==> src/rtl/booth_pkg.sv <==
// Shared types and constants for the Booth multiply-accumulate datapath.
// The default product width matches the multiplier array output.
package booth_pkg;

  typedef enum logic {
    ACCUM = 1'b0,
    HOLD  = 1'b1
  } state_t;

  localparam int DEF_PROD_W = 8;
  localparam int DEF_ACC_W  = 12;

  // Saturation limits for a w-bit two's-complement accumulator.
  function automatic longint acc_max(input int w);
    return (longint'(1) << (w - 1)) - longint'(1);
  endfunction

  function automatic longint acc_min(input int w);
    return -(longint'(1) << (w - 1));
  endfunction

endpackage

==> src/rtl/booth_sat_add.sv <==
// Combinational saturating adder: ACC_W accumulator plus sign-extended PROD_W product.
// The sum is formed one bit wider so that overflow shows up in the top two bits.
module booth_sat_add
  import booth_pkg::*;
#(
  parameter int PROD_W = DEF_PROD_W,
  parameter int ACC_W  = DEF_ACC_W
) (
  input  logic [ACC_W-1:0]  a,
  input  logic [PROD_W-1:0] b,
  output logic [ACC_W-1:0]  sum,
  output logic              sat
);

  localparam logic [ACC_W-1:0] ACC_MAX = ACC_W'(acc_max(ACC_W));
  localparam logic [ACC_W-1:0] ACC_MIN = ACC_W'(acc_min(ACC_W));

  logic [ACC_W:0] wide;

  assign wide = {a[ACC_W-1], a} + {{(ACC_W + 1 - PROD_W){b[PROD_W-1]}}, b};

  // Top two bits disagree only when the true sum is outside the ACC_W range.
  assign sat = wide[ACC_W] ^ wide[ACC_W-1];

  always_comb begin
    if (!sat)            sum = wide[ACC_W-1:0];
    else if (wide[ACC_W]) sum = ACC_MIN;
    else                 sum = ACC_MAX;
  end

endmodule

==> src/rtl/booth_accumulator.sv <==
// Sums N_TERMS signed products into one saturated result with a sticky overflow flag,
// then holds the result on a registered valid/ready port until it is taken.
module booth_accumulator
  import booth_pkg::*;
#(
  parameter int PROD_W  = DEF_PROD_W,
  parameter int ACC_W   = DEF_ACC_W,
  parameter int N_TERMS = 4
) (
  input  logic              clk,
  input  logic              rst,
  input  logic              clr,
  input  logic              p_valid,
  output logic              p_ready,
  input  logic [PROD_W-1:0] p_data,
  output logic              acc_valid,
  input  logic              acc_ready,
  output logic [ACC_W-1:0]  acc_data,
  output logic              acc_ovf
);

  localparam int              CNT_W = $clog2(N_TERMS + 1);
  localparam logic [CNT_W-1:0] LAST  = CNT_W'(N_TERMS - 1);

  state_t             state, state_n;
  logic [ACC_W-1:0]   acc, acc_n;
  logic               ovf, ovf_n;
  logic [CNT_W-1:0]   cnt, cnt_n;
  logic [ACC_W-1:0]   sum;
  logic               sat;
  logic               accept;

  booth_sat_add #(
    .PROD_W (PROD_W),
    .ACC_W  (ACC_W)
  ) u_sat_add (
    .a   (acc),
    .b   (p_data),
    .sum (sum),
    .sat (sat)
  );

  // Depends only on state, rst and clr so p_valid never loops back into p_ready.
  assign p_ready   = (state == ACCUM) && !rst && !clr;
  assign accept    = p_valid && p_ready;
  assign acc_valid = (state == HOLD);
  assign acc_data  = acc;
  assign acc_ovf   = ovf;

  // NOTE: every variable gets its hold value first so no path leaves it unassigned (no latch).
  always_comb begin
    state_n = state;
    acc_n   = acc;
    ovf_n   = ovf;
    cnt_n   = cnt;
    if (clr) begin
      state_n = ACCUM;
      acc_n   = '0;
      ovf_n   = 1'b0;
      cnt_n   = '0;
    end else begin
      unique case (state)
        ACCUM: begin
          if (accept) begin
            acc_n = sum;
            ovf_n = ovf | sat;
            if (cnt == LAST) begin
              cnt_n   = '0;
              state_n = HOLD;
            end else begin
              cnt_n = cnt + 1'b1;
            end
          end
        end
        HOLD: begin
          if (acc_ready) begin
            state_n = ACCUM;
            acc_n   = '0;
            ovf_n   = 1'b0;
          end
        end
        default: state_n = ACCUM;
      endcase
    end
  end

  // NOTE: registers use non-blocking assignments so all state updates see pre-edge values.
  always_ff @(posedge clk or posedge rst) begin
    if (rst) begin
      state <= ACCUM;
      acc   <= '0;
      ovf   <= 1'b0;
      cnt   <= '0;
    end else begin
      state <= state_n;
      acc   <= acc_n;
      ovf   <= ovf_n;
      cnt   <= cnt_n;
    end
  end

endmodule

==> config.mk <==
export PLATFORM = asap7
export DESIGN_NAME = booth_accumulator
export DESIGN_NICKNAME = d
export VERILOG_FILES = /design/src/rtl/booth_pkg.sv /design/src/rtl/booth_sat_add.sv /design/src/rtl/booth_accumulator.sv
export SDC_FILE = /design/constraint.sdc
export NUM_CORES = 1
export LEC_CHECK = 0
export ABC_AREA = 1
export BUFFER_PORTS_ARGS = -buffer_cell BUFx2_ASAP7_75t_R
export CORE_MARGIN = 0.75
export CORE_UTILIZATION = 45
export CORNER = TC
export CTS_CLUSTER_DIAMETER = 8
export CTS_CLUSTER_SIZE = 12
export DETAILED_ROUTE_END_ITERATION = 10
export PLACE_DENSITY = 0.67
export SLEW_MARGIN = 20
export SYNTH_ARGS = -nofsm -noshare
export SYNTH_HDL_FRONTEND = slang
export SYNTH_SLANG_ARGS = --single-unit
==> constraint.sdc <==
# times in ps, capacitances in fF
create_clock -name clk -period 640 [get_ports clk]
set_clock_uncertainty 5 [all_clocks]
set_input_delay 32 -clock clk [delete_from_list [all_inputs] [get_ports clk]]
set_output_delay 32 -clock clk [all_outputs]
set_load 1 [all_outputs]
# == After elaboration in Yosys (flattened, before gate mapping) ==
# Cells that the tools add are included.
# totals
regBits,17
latchBits,0
mem_bits_rw,0
mem_bits_ro,0
out_inout_bits,15
elab_cells,40
memories,0
# op_classes
add_sub_neg,2
multipliers,0
n_div,0
magnitude_cmp,0
n_eq_ne,4
shifts,0
muxes,19
n_bitwise,3
reduce_logical,8
# ops
operator,count
2-to-1 mux 12 bit,5
one-hot mux 12 bit (2 select lines),1
adder 12 x 8 -> 13 bit,1
2-to-1 mux 3 bit,4
2-to-1 mux 1 bit,7
inequality test 3 bit (second input constant),2
one-hot mux 1 bit (2 select lines),2
AND reduction 2 bit,2
adder 3 x 1 -> 3 bit (second input constant),1
== test 3 x 2 -> 1 bit (second input constant),1
logical AND 1 bit,3
zero test 1 bit,2
inequality test 2 bit (second input constant),1
nonzero test 2 bit,1
NOT 1 bit,1
bitwise OR 1 bit,1
bitwise XOR 1 bit,1

# == Depth between registers and ports, before layout ==
# Gate-level depths: netlist of run 1.
# depth
ltp_word,7
mapped_depth,18
mapped_depth_nobuf,18

# == Cells and area by module ==
# Synthesis of run 1 repeated with hierarchy kept, for this count alone.
# unflattened
hier_cells,199
area_unflattened_um2,24.917
# by_module_without_submodules
mod,instances,cells_per_inst,area_each_um2
booth_accumulator,1,101,14.784
booth_sat_add,1,98,10.133

# == Least setup slack after synthesis of run 1 ==
# Ideal clock, no wire load.
# synth_path
kind,reg-to-reg
from,register acc[0] (netlist: acc_data[0])
to,register acc[4] (netlist: acc_data[4])
setup_ps,28.5
t_arrival_ps,468.2
path_slack_ps,138.3
stages_incl_launch_ff,19
n_path_buf,0
period_less_slack_ps,501.7
path_cell_list,DFFASRHQNx1 INVx1 AND2x2 FAx1 INVx1 FAx1 INVx1 AND3x1 OAI21x1 OAI21x1 AND2x2 AOI21x1 FAx1 OR2x2 AND2x2 INVx1 AO21x1 AO21x1 AOI22x1
# synth_via
elab_chain_cells,6
elab_cells_between_ends,7
classes_between,add/sub (1); mux (5); bitwise (1)
# synth_rtl
element,line_no,source
from (decl),booth_accumulator.sv:26,"logic [ACC_W-1:0] acc, acc_n;"
from (signal assigned),booth_accumulator.sv:96,acc <= acc_n;
adder 12 x 8 -> 13 bit *,booth_sat_add.sv:20,"assign wide = {a[ACC_W-1], a} + {{(ACC_W + 1 - PROD_W){b[PROD_W-1]}}, b};"
2-to-1 mux 12 bit or bitwise XOR 1 bit (tied branches),"booth_sat_add.sv:27, booth_sat_add.sv:23",
2-to-1 mux 12 bit *,booth_sat_add.sv:26,if (!sat) sum = wide[ACC_W-1:0];
2-to-1 mux 12 bit *,booth_accumulator.sv:64,if (accept) begin
one-hot mux 12 bit (2 select lines) *,booth_accumulator.sv:62,unique case (state)
2-to-1 mux 12 bit *,booth_accumulator.sv:56,if (clr) begin
# Every way passes the cells marked *; elsewhere a longest branch is shown, timed or not. The select of a mux whose other input is x is not followed.
# A chain may end at the register's enable or synchronous reset.

# == Worst setup path in the final report of run 1 ==
# layout_path
from,register acc[0] (netlist: acc_data[0])
to,register acc[5] (netlist: acc_data[5])
# The elaborated chain is that of the path after synthesis.

==> results of run 1 <==
-- per-layer routing --
layer | vias up | global-route usage (%) | wire [um]
M3 | 50 | 14.5 | 177
M5 | 0 | 2.21 | 12
M4 | 15 | 1.74 | 25
M6 | 0 | 0 | 0
M1 | 636 | - | -
M2 | 814 | 17.0 | 155
M7 | - | 0 | 0
-- synth_stat cells --
master       instances
OAI21x1             15
NOR2x2               1
NAND2x1             14
TIEHIx1              1
AND3x1               7
FAx1                 3
DFFASRHQNx1         17
NOR2x1              12
INVx1               36
OR3x1                2
AOI22x1              6
XNOR2x2              2
AOI21x1             12
OR2x2                3
AND3x2               2
AND2x4               2
OA21x2               2
BUFx3                1
INVx4                1
XOR2x2               2
INVx3                1
NAND3x1              2
BUFx4f               1
BUFx6f               1
AO32x1               1
NAND2x2              3
INVx2                7
XNOR2x1              1
AND2x2              10
AO21x1              15
-- area by class of cell --
| class | count | area (sq um) | share of cell area (%) |
|---|---|---|---|
| repair buffers | 27 | 1.97 | 7.64 |
| clock buffers | 3 | 0.219 | 0.849 |
| clock inverters | 1 | 0.0875 | 0.340 |
| tie cells | 17 | 0.744 | 2.89 |
| flip-flops and latches | 17 | 6.44 | 25.0 |
| well taps | 50 | 1.46 | 5.66 |
| multi-input cells | 117 | 12.7 | 49.3 |
| inverters | 45 | 2.14 | 8.32 |
-- through the flow --
stage | std cells | instance area [sq um]
after floorplan | 199 | 22.4
after global placement | 273 | 25.4
after detailed placement | 273 | 25.4
after CTS | 277 | 25.7
after global routing | 277 | 25.7
final | 277 | 25.7
-- worst max-delay path: cells and delay by family (launching register included) --
family	cells	cell delay [ps]
AOI/OAI and AO/OA	6	152
adders and majority gates	3	106
buffers and inverters	4	73
DFF	1	68
and+or+nand+nor	4	110
-- logic make-up after synthesis --
group	count (synthesis)	synth area share, %
simple gates	58	25.8
buf+inv	48	11.5
compound gates	51	26.1
flops	17	29.7
xor+xnor	5	3.77
fa+ha+maj	3	2.83
other cells	1	0.202
-- power by group --
part,switching [mW],internal [mW],total (mW)
combinational,0.0384,0.0280,0.0664
clock,0.0118,0.00563,0.0174
sequential,0.00457,0.0287,0.0333
total,0.0548,0.0623,0.117
-- flip-flops by register name, summed over array words and instances, names as in the netlist --
register	cells
acc_data	12
cnt	3
acc_ovf	1
acc_valid	1
-- worst paths after layout --
check	start	endpoint
worst max-delay path	acc_data[0]$_DFFE_PP0P_	acc_data[5]$_DFFE_PP0P_
worst min-delay path	acc_ready	acc_valid$_DFF_PP0_
worst max register to register	acc_data[0]$_DFFE_PP0P_	acc_data[5]$_DFFE_PP0P_
worst min register to register	acc_data[1]$_DFFE_PP0P_	acc_data[1]$_DFFE_PP0P_
max in group asynchronous	rst	acc_data[5]$_DFFE_PP0P_
min in group asynchronous	rst	acc_data[10]$_DFFE_PP0P_
==> impl_metrics.yaml, run 1 <==
clock_tree:
  numClockSinks: 17
  h-tree-depth: 1
  cts.clk_slew.worst_paths_ps: 36
  cts_buffer_depth: 2
  cts_resized: 0
  cts_tree: "built"
  insertion_delay_ps: 47
  hold_buffers: 0
  cts-root-buf: "BUFx2"
  cts_made_buffers: 3
  cts_setup_buffers: 0
floorplanning:
  dieArea_sq_um: 71.2
  fp-row-count: 25
  die_w_um: 8.44
  start_util_pct: 46.4
  ios: 28
  design.core.area_sq_um: 46.7
  die_y_um: 8.44
timing:
  setup_viol: 0
  slew_headroom_pct: 50.9
  hold_violations: 0
  tns_ps: 0
  rsz0062_at_grt: "false"
  setup_ws_ps: 105
  tightest_slew_ps: 157
  fmax_mhz: 1870
  fin_crit_ps: 535
  fin_crit_sh_pct: 83.6
  fin_hold_ws_ps: 3.86
  maxSlewViolCount: 0
critical_path:
  path_common_cell: "INVx1"
  r2r_cells: 17
  slowest_delay_ps: 68
  crit_type: "register to register"
  slowest_stage: "DFFASRHQNx1"
  critPathCaptureType: "register"
  crit_path_start_kind: "register"
  critPathRequiredTime_ps: 663
  path_max_fanout: 9
  path_cells: "INVx1 > AND2x2 > FAx1 > INVx1 > FAx1 > INVx1 > AND3x1 > OAI21x1 > OAI21x1 > AND2x2 > AOI21x1 > FAx1 > AND2x2 > INVx1 > AO21x1 > AO21x1 > OAI21x1"
  critPathArrivalTime_ps: 559
  ff2ff_setup_slack_ps: 105
global_routing:
  grt_first_pass_wirelength_um: 646
  grt_pass1_vias: 1509
  track_usage_pct: 7.30
  grt_start_max_net_pins: 20
  grt-ovfl-total: 0
routing:
  wl_per_cell_um: 1.34
  wirelength_um: 370
  vias_per_cell: 5.47
  drc_errors: 0
  detail_route.iter0.violations: 14
  vias: 1515
  ant_nets: 0
  dr.pass1.iters: 3
outcome:
  status: "finished, final reports clean"
pwr:
  leakage_nw: 16.6
  ir_drop_mv: 0.993
  powerDensity_nw_per_um2: 4550
  p_total_uw: 117
synth:
  synth_top_area_cell: "DFFASRHQNx1"
  syn_avg_cell_area_sq_um: 0.118
  ys_ff_latch: 17
  synth.cell_area_sq_um: 21.7
  yosysUniqueCellTypes: 30
  synth.area.top_cells: "DFFASRHQNx1 (30%), OAI21x1 (8.1%), INVx1 (7.3%)"
  yosysTopAreaCellShare_pct: 29.7
  seq_area_frac_synth_pct: 29.7
  synth_warnings: 1
  synthCells: 183
finish:
  nNetsFinal: 244
  diodes: 0
  final_layout_size_suffix_gt1_share_pct: 29.5
  nFillCells: 281
  area_growth_syn_to_layout_pct: 18.8
  fin_util_pct: 55.2
  final_cell_mix: "INVx1 (36), BUFx2 (30), DFFASRHQNx1 (17), TIEHIx1 (17)"
  final_common_cell: "INVx1"
worst_hold_path:
  hold_depth: 3
  min_path_type: "input pin to register"
flow_run:
  max_cap_violations: 0
placement:
  post-dp-hpwl_um: 310
  io_buffers: 27
  place.gp.congestion: 0.505
  pre_cts_slack_ps: 105
Note: power is estimated with default switching activity, not from simulation.
==> run 2, diff against run 1 <==
--- a/config.mk
+++ b/config.mk
@@ -13,7 +13,7 @@
 export CTS_CLUSTER_DIAMETER = 8
 export CTS_CLUSTER_SIZE = 12
 export DETAILED_ROUTE_END_ITERATION = 10
-export PLACE_DENSITY = 0.67
+export PLACE_DENSITY = 0.7
 export SLEW_MARGIN = 20
 export SYNTH_ARGS = -nofsm -noshare
 export SYNTH_HDL_FRONTEND = slang
==> constraint.sdc (replaced) <==
# times in ps, capacitances in fF
create_clock -name clk -period 460 [get_ports clk]
set_clock_uncertainty 5 [all_clocks]
set_input_delay 23 -clock clk [delete_from_list [all_inputs] [get_ports clk]]
set_output_delay 23 -clock clk [all_outputs]
set_load 1 [all_outputs]
==> impl_metrics.yaml, run 2 (same netlist as run 1, synthesis figures left out) <==
flow_run:
  max_cap_violations: 0
floorplanning:
  design.core.area_sq_um: 46.7
  dieArea_sq_um: 71.2
  die_y_um: 8.44
  start_util_pct: 46.4
  ios: 28
  die_w_um: 8.44
  fp-row-count: 25
placement:
  place.gp.congestion: 0.503
  pre_cts_slack_ps: -24.5
  post-dp-hpwl_um: 319
  io_buffers: 27
routing:
  dr.pass1.iters: 2
  vias: 1640
  wirelength_um: 393
  detail_route.iter0.violations: 5
  drc_errors: 0
  vias_per_cell: 5.48
  ant_nets: 0
  wl_per_cell_um: 1.31
global_routing:
  grt-ovfl-total: 0
  grt_first_pass_wirelength_um: 652
  track_usage_pct: 7.39
  grt_pass1_vias: 1611
  grt_start_max_net_pins: 20
pwr:
  p_total_uw: 186
  pwr-share-clk_pct: 16.4
  p_sw_share_pct: 42.2
  p_int_uw: 108
  powerDensity_nw_per_um2: 6600
  leakage_nw: 20.0
  ir_drop_mv: 1.43
  comb_power_share_pct: 58.5
  p_seq_share_pct: 25.1
  p_sw_uw: 78.5
finish:
  nNetsFinal: 266
  largest_register_ffs: 12
  diodes: 0
  final-seq-area_sq_um: 6.44
  final_cell_mix: "INVx1 (32), BUFx2 (32), BUFx3 (19), DFFASRHQNx1 (17), TIEHIx1 (17)"
  area_growth_syn_to_layout_pct: 30.1
  final_layout_size_suffix_gt1_share_pct: 38.2
  multi_input_area_sq_um: 12.9
  nFillCells: 301
timing:
  fin_crit_sh_pct: 104
  slew_headroom_pct: 59.9
  setup_viol: 11
  maxSlewViolCount: 0
  hold_violations: 0
  tightest_slew_ps: 128
  fin_crit_ps: 480
  fmax_mhz: 2080
  setup_ws_ps: -19.8
  rsz0062_at_grt: "true"
outcome:
  status: "finished, violations left"
  violations: "negative setup slack"
critical_path:
  r2r-end: "acc_data[4]$_DFFE_PP0P_"
  r2r_cells: 18
  critPathCaptureType: "register"
  crit_type: "register to register"
  r2r_start: "acc_data[0]$_DFFE_PP0P_"
  critPathArrivalTime_ps: 504
  critPathRequiredTime_ps: 485
  path_max_fanout: 6
  ff2ff_setup_slack_ps: -20
  crit_path_start_kind: "register"
clock_tree:
  cts-root-buf: "BUFx2"
  insertion_delay_ps: 46
  cts_tree: "built"
  cts_made_buffers: 3
  numClockSinks: 17
  h-tree-depth: 1
  cts.clk_slew.worst_paths_ps: 32
  cts_buffer_depth: 2
worst_hold_path:
  worstHoldStart: "clr"
  hold_depth: 3
  hold_end: "acc_ovf$_DFFE_PP0P_"
  min_path_type: "input pin to register"
==> run 2: cell type report <==
class,instances,area share (%)
Sequential cell,17,22.9
Tap cell,50,5.17
Multi-Input combinational cell,117,45.9
Tie cell,17,2.64
Clock buffer,4,1.50
Timing Repair Buffer,49,13.9
Inverter,45,8.02
==> run 2: through the flow <==
| step | instance area (sq um) | std cells | hold WS (ps) | setup TNS (ps) | utilization, % |
|---|---|---|---|---|---|
| finish | 28.2 | 299 | 3.39 | -90.1 | 60.4 |
| global route | 28.2 | 299 | 1.18 | -287 | 60.4 |
| CTS | 27.6 | 294 | 1.56 | -76.6 | 59.2 |
| detailed placement | 26.8 | 285 | 47.9 | -182 | 57.3 |
| global placement | 26.8 | 285 | 47.3 | -114 | 57.3 |
| floorplan | 22.6 | 199 | 33.6 | -200 | - |
==> run 2: metal layers <==
metal / wire (um) / up-vias / GRT usage [%]
M1: - / 678 / -
M2: 148 / 876 / 15.6
M3: 203 / 68 / 15.7
M4: 26 / 18 / 1.80
M5: 15 / 0 / 2.65
M6: 0 / 0 / 0
M7: 0 / - / 0
==> run 2: how the worst max path moves through the flow <==
stage / from / to / slack, ps / depth (start not counted)
after global routing: acc_data[0]$_DFFE_PP0P_ / acc_data[4]$_DFFE_PP0P_ / -37 / 18
after detailed placement: acc_data[0]$_DFFE_PP0P_ / acc_data[4]$_DFFE_PP0P_ / -25 / 18
final: acc_data[0]$_DFFE_PP0P_ / acc_data[4]$_DFFE_PP0P_ / -20 / 18
after global placement: acc_data[0]$_DFFE_PP0P_ / acc_data[4]$_DFFE_PP0P_ / -18 / 18
after CTS: acc_data[0]$_DFFE_PP0P_ / acc_data[4]$_DFFE_PP0P_ / -18 / 18
after floorplan: acc_data[0]$_DFFE_PP0P_ / acc_data[4]$_DFFE_PP0P_ / -32 / 18
==> run 2: timing repair <==
action | in CTS | in global routing
endpoints found under the hold margin | 18 | 0
setup endpoints to repair | 11 | 11
resized for setup | 1 | 4
cloned | 0 | 0
setup buffers | 3 | 5
pin swaps | 5 | 1
hold buffers | 2 | 0
==> run 2: worst max-delay path: stages, from the launching register on <==
cell and delay (ps):
DFFASRHQNx1 70, INVx2 13, AND2x4 21, FAx1 25, INVx1 19, FAx1 23
INVx1 17, AND3x1 24, OAI21x1 17, OAI21x1 13, AND2x2 25, AOI21x1 17
FAx1 52, OR2x2 32, AND2x4 22, INVx4 9, AO21x1 22, AO21x1 23
AOI22x1 14
==> run 2: power by group through the flow <==
stage	sequential, mW	clock [mW]	combinational (mW)
6_report	0.0467	0.0306	0.109
2_1_floorplan	0.0471	0	0.0799
5_1_grt	0.0471	0.0328	0.115
3_3_place_gp	0.0477	0	0.102
3_5_place_dp	0.0478	0	0.102
4_1_cts	0.0467	0.0310	0.105
==> run 3, diff against run 2 <==
--- a/config.mk
+++ b/config.mk
@@ -7,13 +7,15 @@
 export LEC_CHECK = 0
 export ABC_AREA = 1
 export BUFFER_PORTS_ARGS = -buffer_cell BUFx2_ASAP7_75t_R
+export CELL_PAD_IN_SITES_DETAIL_PLACEMENT = 0
+export CELL_PAD_IN_SITES_GLOBAL_PLACEMENT = 1
 export CORE_MARGIN = 0.75
 export CORE_UTILIZATION = 45
 export CORNER = TC
 export CTS_CLUSTER_DIAMETER = 8
 export CTS_CLUSTER_SIZE = 12
 export DETAILED_ROUTE_END_ITERATION = 10
-export PLACE_DENSITY = 0.7
+export PLACE_DENSITY_LB_ADDON = 0.1
 export SLEW_MARGIN = 20
 export SYNTH_ARGS = -nofsm -noshare
 export SYNTH_HDL_FRONTEND = slang
==> constraint.sdc (replaced) <==
# times in ps, capacitances in fF
create_clock -name clk -period 570 [get_ports clk]
set_clock_uncertainty 5 [all_clocks]
set_input_delay 28.5 -clock clk [delete_from_list [all_inputs] [get_ports clk]]
set_output_delay 28.5 -clock clk [all_outputs]
set_load 1 [all_outputs]
==> impl_metrics.yaml, run 3 (same netlist as run 1, synthesis figures left out) <==
outcome:
  status: "finished, final reports clean"
floorplanning:
  dieArea_sq_um: 71.2
  die_y_um: 8.44
  ios: 28
  start_util_pct: 46.4
  die_w_um: 8.44
  design.core.area_sq_um: 46.7
  fp-row-count: 25
finish:
  nFillCells: 294
  final_layout_size_suffix_gt1_share_pct: 29.8
  nNetsFinal: 245
  largest_register_ffs: 12
  final_cell_mix: "INVx1 (36), BUFx2 (31), DFFASRHQNx1 (17), TIEHIx1 (17)"
  final_common_cell: "INVx1"
  final_area_sq_um: 25.8
  diodes: 0
  area_growth_syn_to_layout_pct: 19.2
critical_path:
  crit_type: "register to register"
  r2r_cells: 18
  r2r_start: "acc_data[0]$_DFFE_PP0P_"
  r2r-end: "acc_data[4]$_DFFE_PP0P_"
  critPathCaptureType: "register"
  ff2ff_setup_slack_ps: 47
  path_max_fanout: 6
  crit_path_start_kind: "register"
  critPathArrivalTime_ps: 546
  critPathRequiredTime_ps: 593
pwr:
  p_int_uw: 71.0
  powerDensity_nw_per_um2: 5070
  leakage_nw: 16.7
  ir_drop_mv: 0.974
  pwr-share-clk_pct: 14.0
  p_seq_share_pct: 28.8
  p_sw_uw: 59.8
  p_sw_share_pct: 45.7
  comb_power_share_pct: 57.2
clock_tree:
  h-tree-depth: 1
  cts_buffer_depth: 2
  cts-root-buf: "BUFx2"
  cts_tree: "built"
  cts_made_buffers: 3
  cts_resized: 0
  hold_buffers: 0
  cts.clk_slew.worst_paths_ps: 30
  numClockSinks: 17
  cts_setup_buffers: 0
  insertion_delay_ps: 45
placement:
  io_buffers: 27
  post-dp-hpwl_um: 334
  placed_area_sq_um: 25.5
  place.gp.congestion: 0.496
routing:
  dr.max_layer_used: "M5"
  vias_per_cell: 5.62
  route.m3.wl_um: 199
  detail_route.iter0.violations: 4
  wl_per_cell_um: 1.42
  wl_m2_um: 151
  dr.pass1.iters: 3
  ant_nets: 0
  drc_errors: 0
  wirelength_um: 395
  route.m4.wl_um: 22
  vias: 1563
global_routing:
  grt_pass1_vias: 1591
  track_usage_pct: 7.68
  grt-ovfl-total: 0
  grt_first_pass_wirelength_um: 680
  grt_start_max_net_pins: 20
timing:
  tns_ps: 0
  fin_crit_ps: 523
  hold_violations: 0
  rsz0062_at_grt: "false"
  fmax_mhz: 1910
  fin_crit_sh_pct: 91.8
  slew_headroom_pct: 49.9
  tightest_slew_ps: 160
  setup_viol: 0
  maxSlewViolCount: 0
worst_hold_path:
  hold_depth: 3
  hold_end: "acc_valid$_DFF_PP0_"
  min_path_type: "input pin to register"
  worstHoldStart: "acc_ready"
flow_run:
  max_cap_violations: 0
-- run 3: worst max path at each step --
stage                                 start                       to  slack (ps)  depth (start not counted)
floorplan           acc_data[0]$_DFFE_PP0P_  acc_data[4]$_DFFE_PP0P_          68                         18
global placement    acc_data[0]$_DFFE_PP0P_  acc_data[4]$_DFFE_PP0P_          56                         18
detailed placement  acc_data[0]$_DFFE_PP0P_  acc_data[4]$_DFFE_PP0P_          46                         18
CTS                 acc_data[0]$_DFFE_PP0P_  acc_data[4]$_DFFE_PP0P_          44                         18
global route        acc_data[0]$_DFFE_PP0P_  acc_data[4]$_DFFE_PP0P_          18                         18
finish              acc_data[0]$_DFFE_PP0P_  acc_data[4]$_DFFE_PP0P_          47                         18
-- run 3: per-layer routing --
layer	up-vias	global-route usage [%]
M7	-	0
M6	0	0
M5	0	3.47
M4	20	1.56
M3	54	15.9
M2	853	16.4
M1	636	-
-- run 3: metrics by stage --
step / setup WS (ps) / power, mW / hold slack [ps] / cells / util [%]
6_report: 46.8 / 0.131 / 3.53 / 278 / 55.3
5_1_grt: 17.6 / 0.138 / 1.28 / 278 / 55.3
2_1_floorplan: 68.3 / 0.101 / 39.1 / 199 / -
3_3_place_gp: 55.9 / 0.113 / 52.7 / 274 / 54.7
3_5_place_dp: 45.6 / 0.114 / 53.6 / 274 / 54.7
4_1_cts: 44.5 / 0.132 / 2.44 / 278 / 55.3
-- run 3: cell type report --
cell class	instances	area [sq um]	area share (%)
clock buffers	4	0.292	1.13
inverters	45	2.14	8.30
multi-input cells	117	12.7	49.1
flip-flops and latches	17	6.44	25.0
well taps	50	1.46	5.65
tie cells	17	0.744	2.88
repair buffers	28	2.06	7.96
-- run 3: critical path, stage by stage, from the launching register on --
cell,delay [ps]
DFFASRHQNx1,67
INVx1,19
AND2x2,27
FAx1,31
INVx1,20
FAx1,24
INVx1,19
AND3x1,24
OAI21x1,21
OAI21x1,16
AND2x2,25
AOI21x1,16
FAx1,52
OR2x2,33
AND2x2,20
INVx1,20
AO21x1,28
AO21x1,24
AOI22x1,14
-- run 3: power by group through the flow --
stage	logic [mW]	clock network (mW)	registers [mW]
floorplan	0.0630	0	0.0379
global placement	0.0746	0	0.0384
detailed placement	0.0752	0	0.0386
CTS	0.0754	0.0191	0.0377
global route	0.0794	0.0201	0.0381
finish	0.0749	0.0183	0.0377
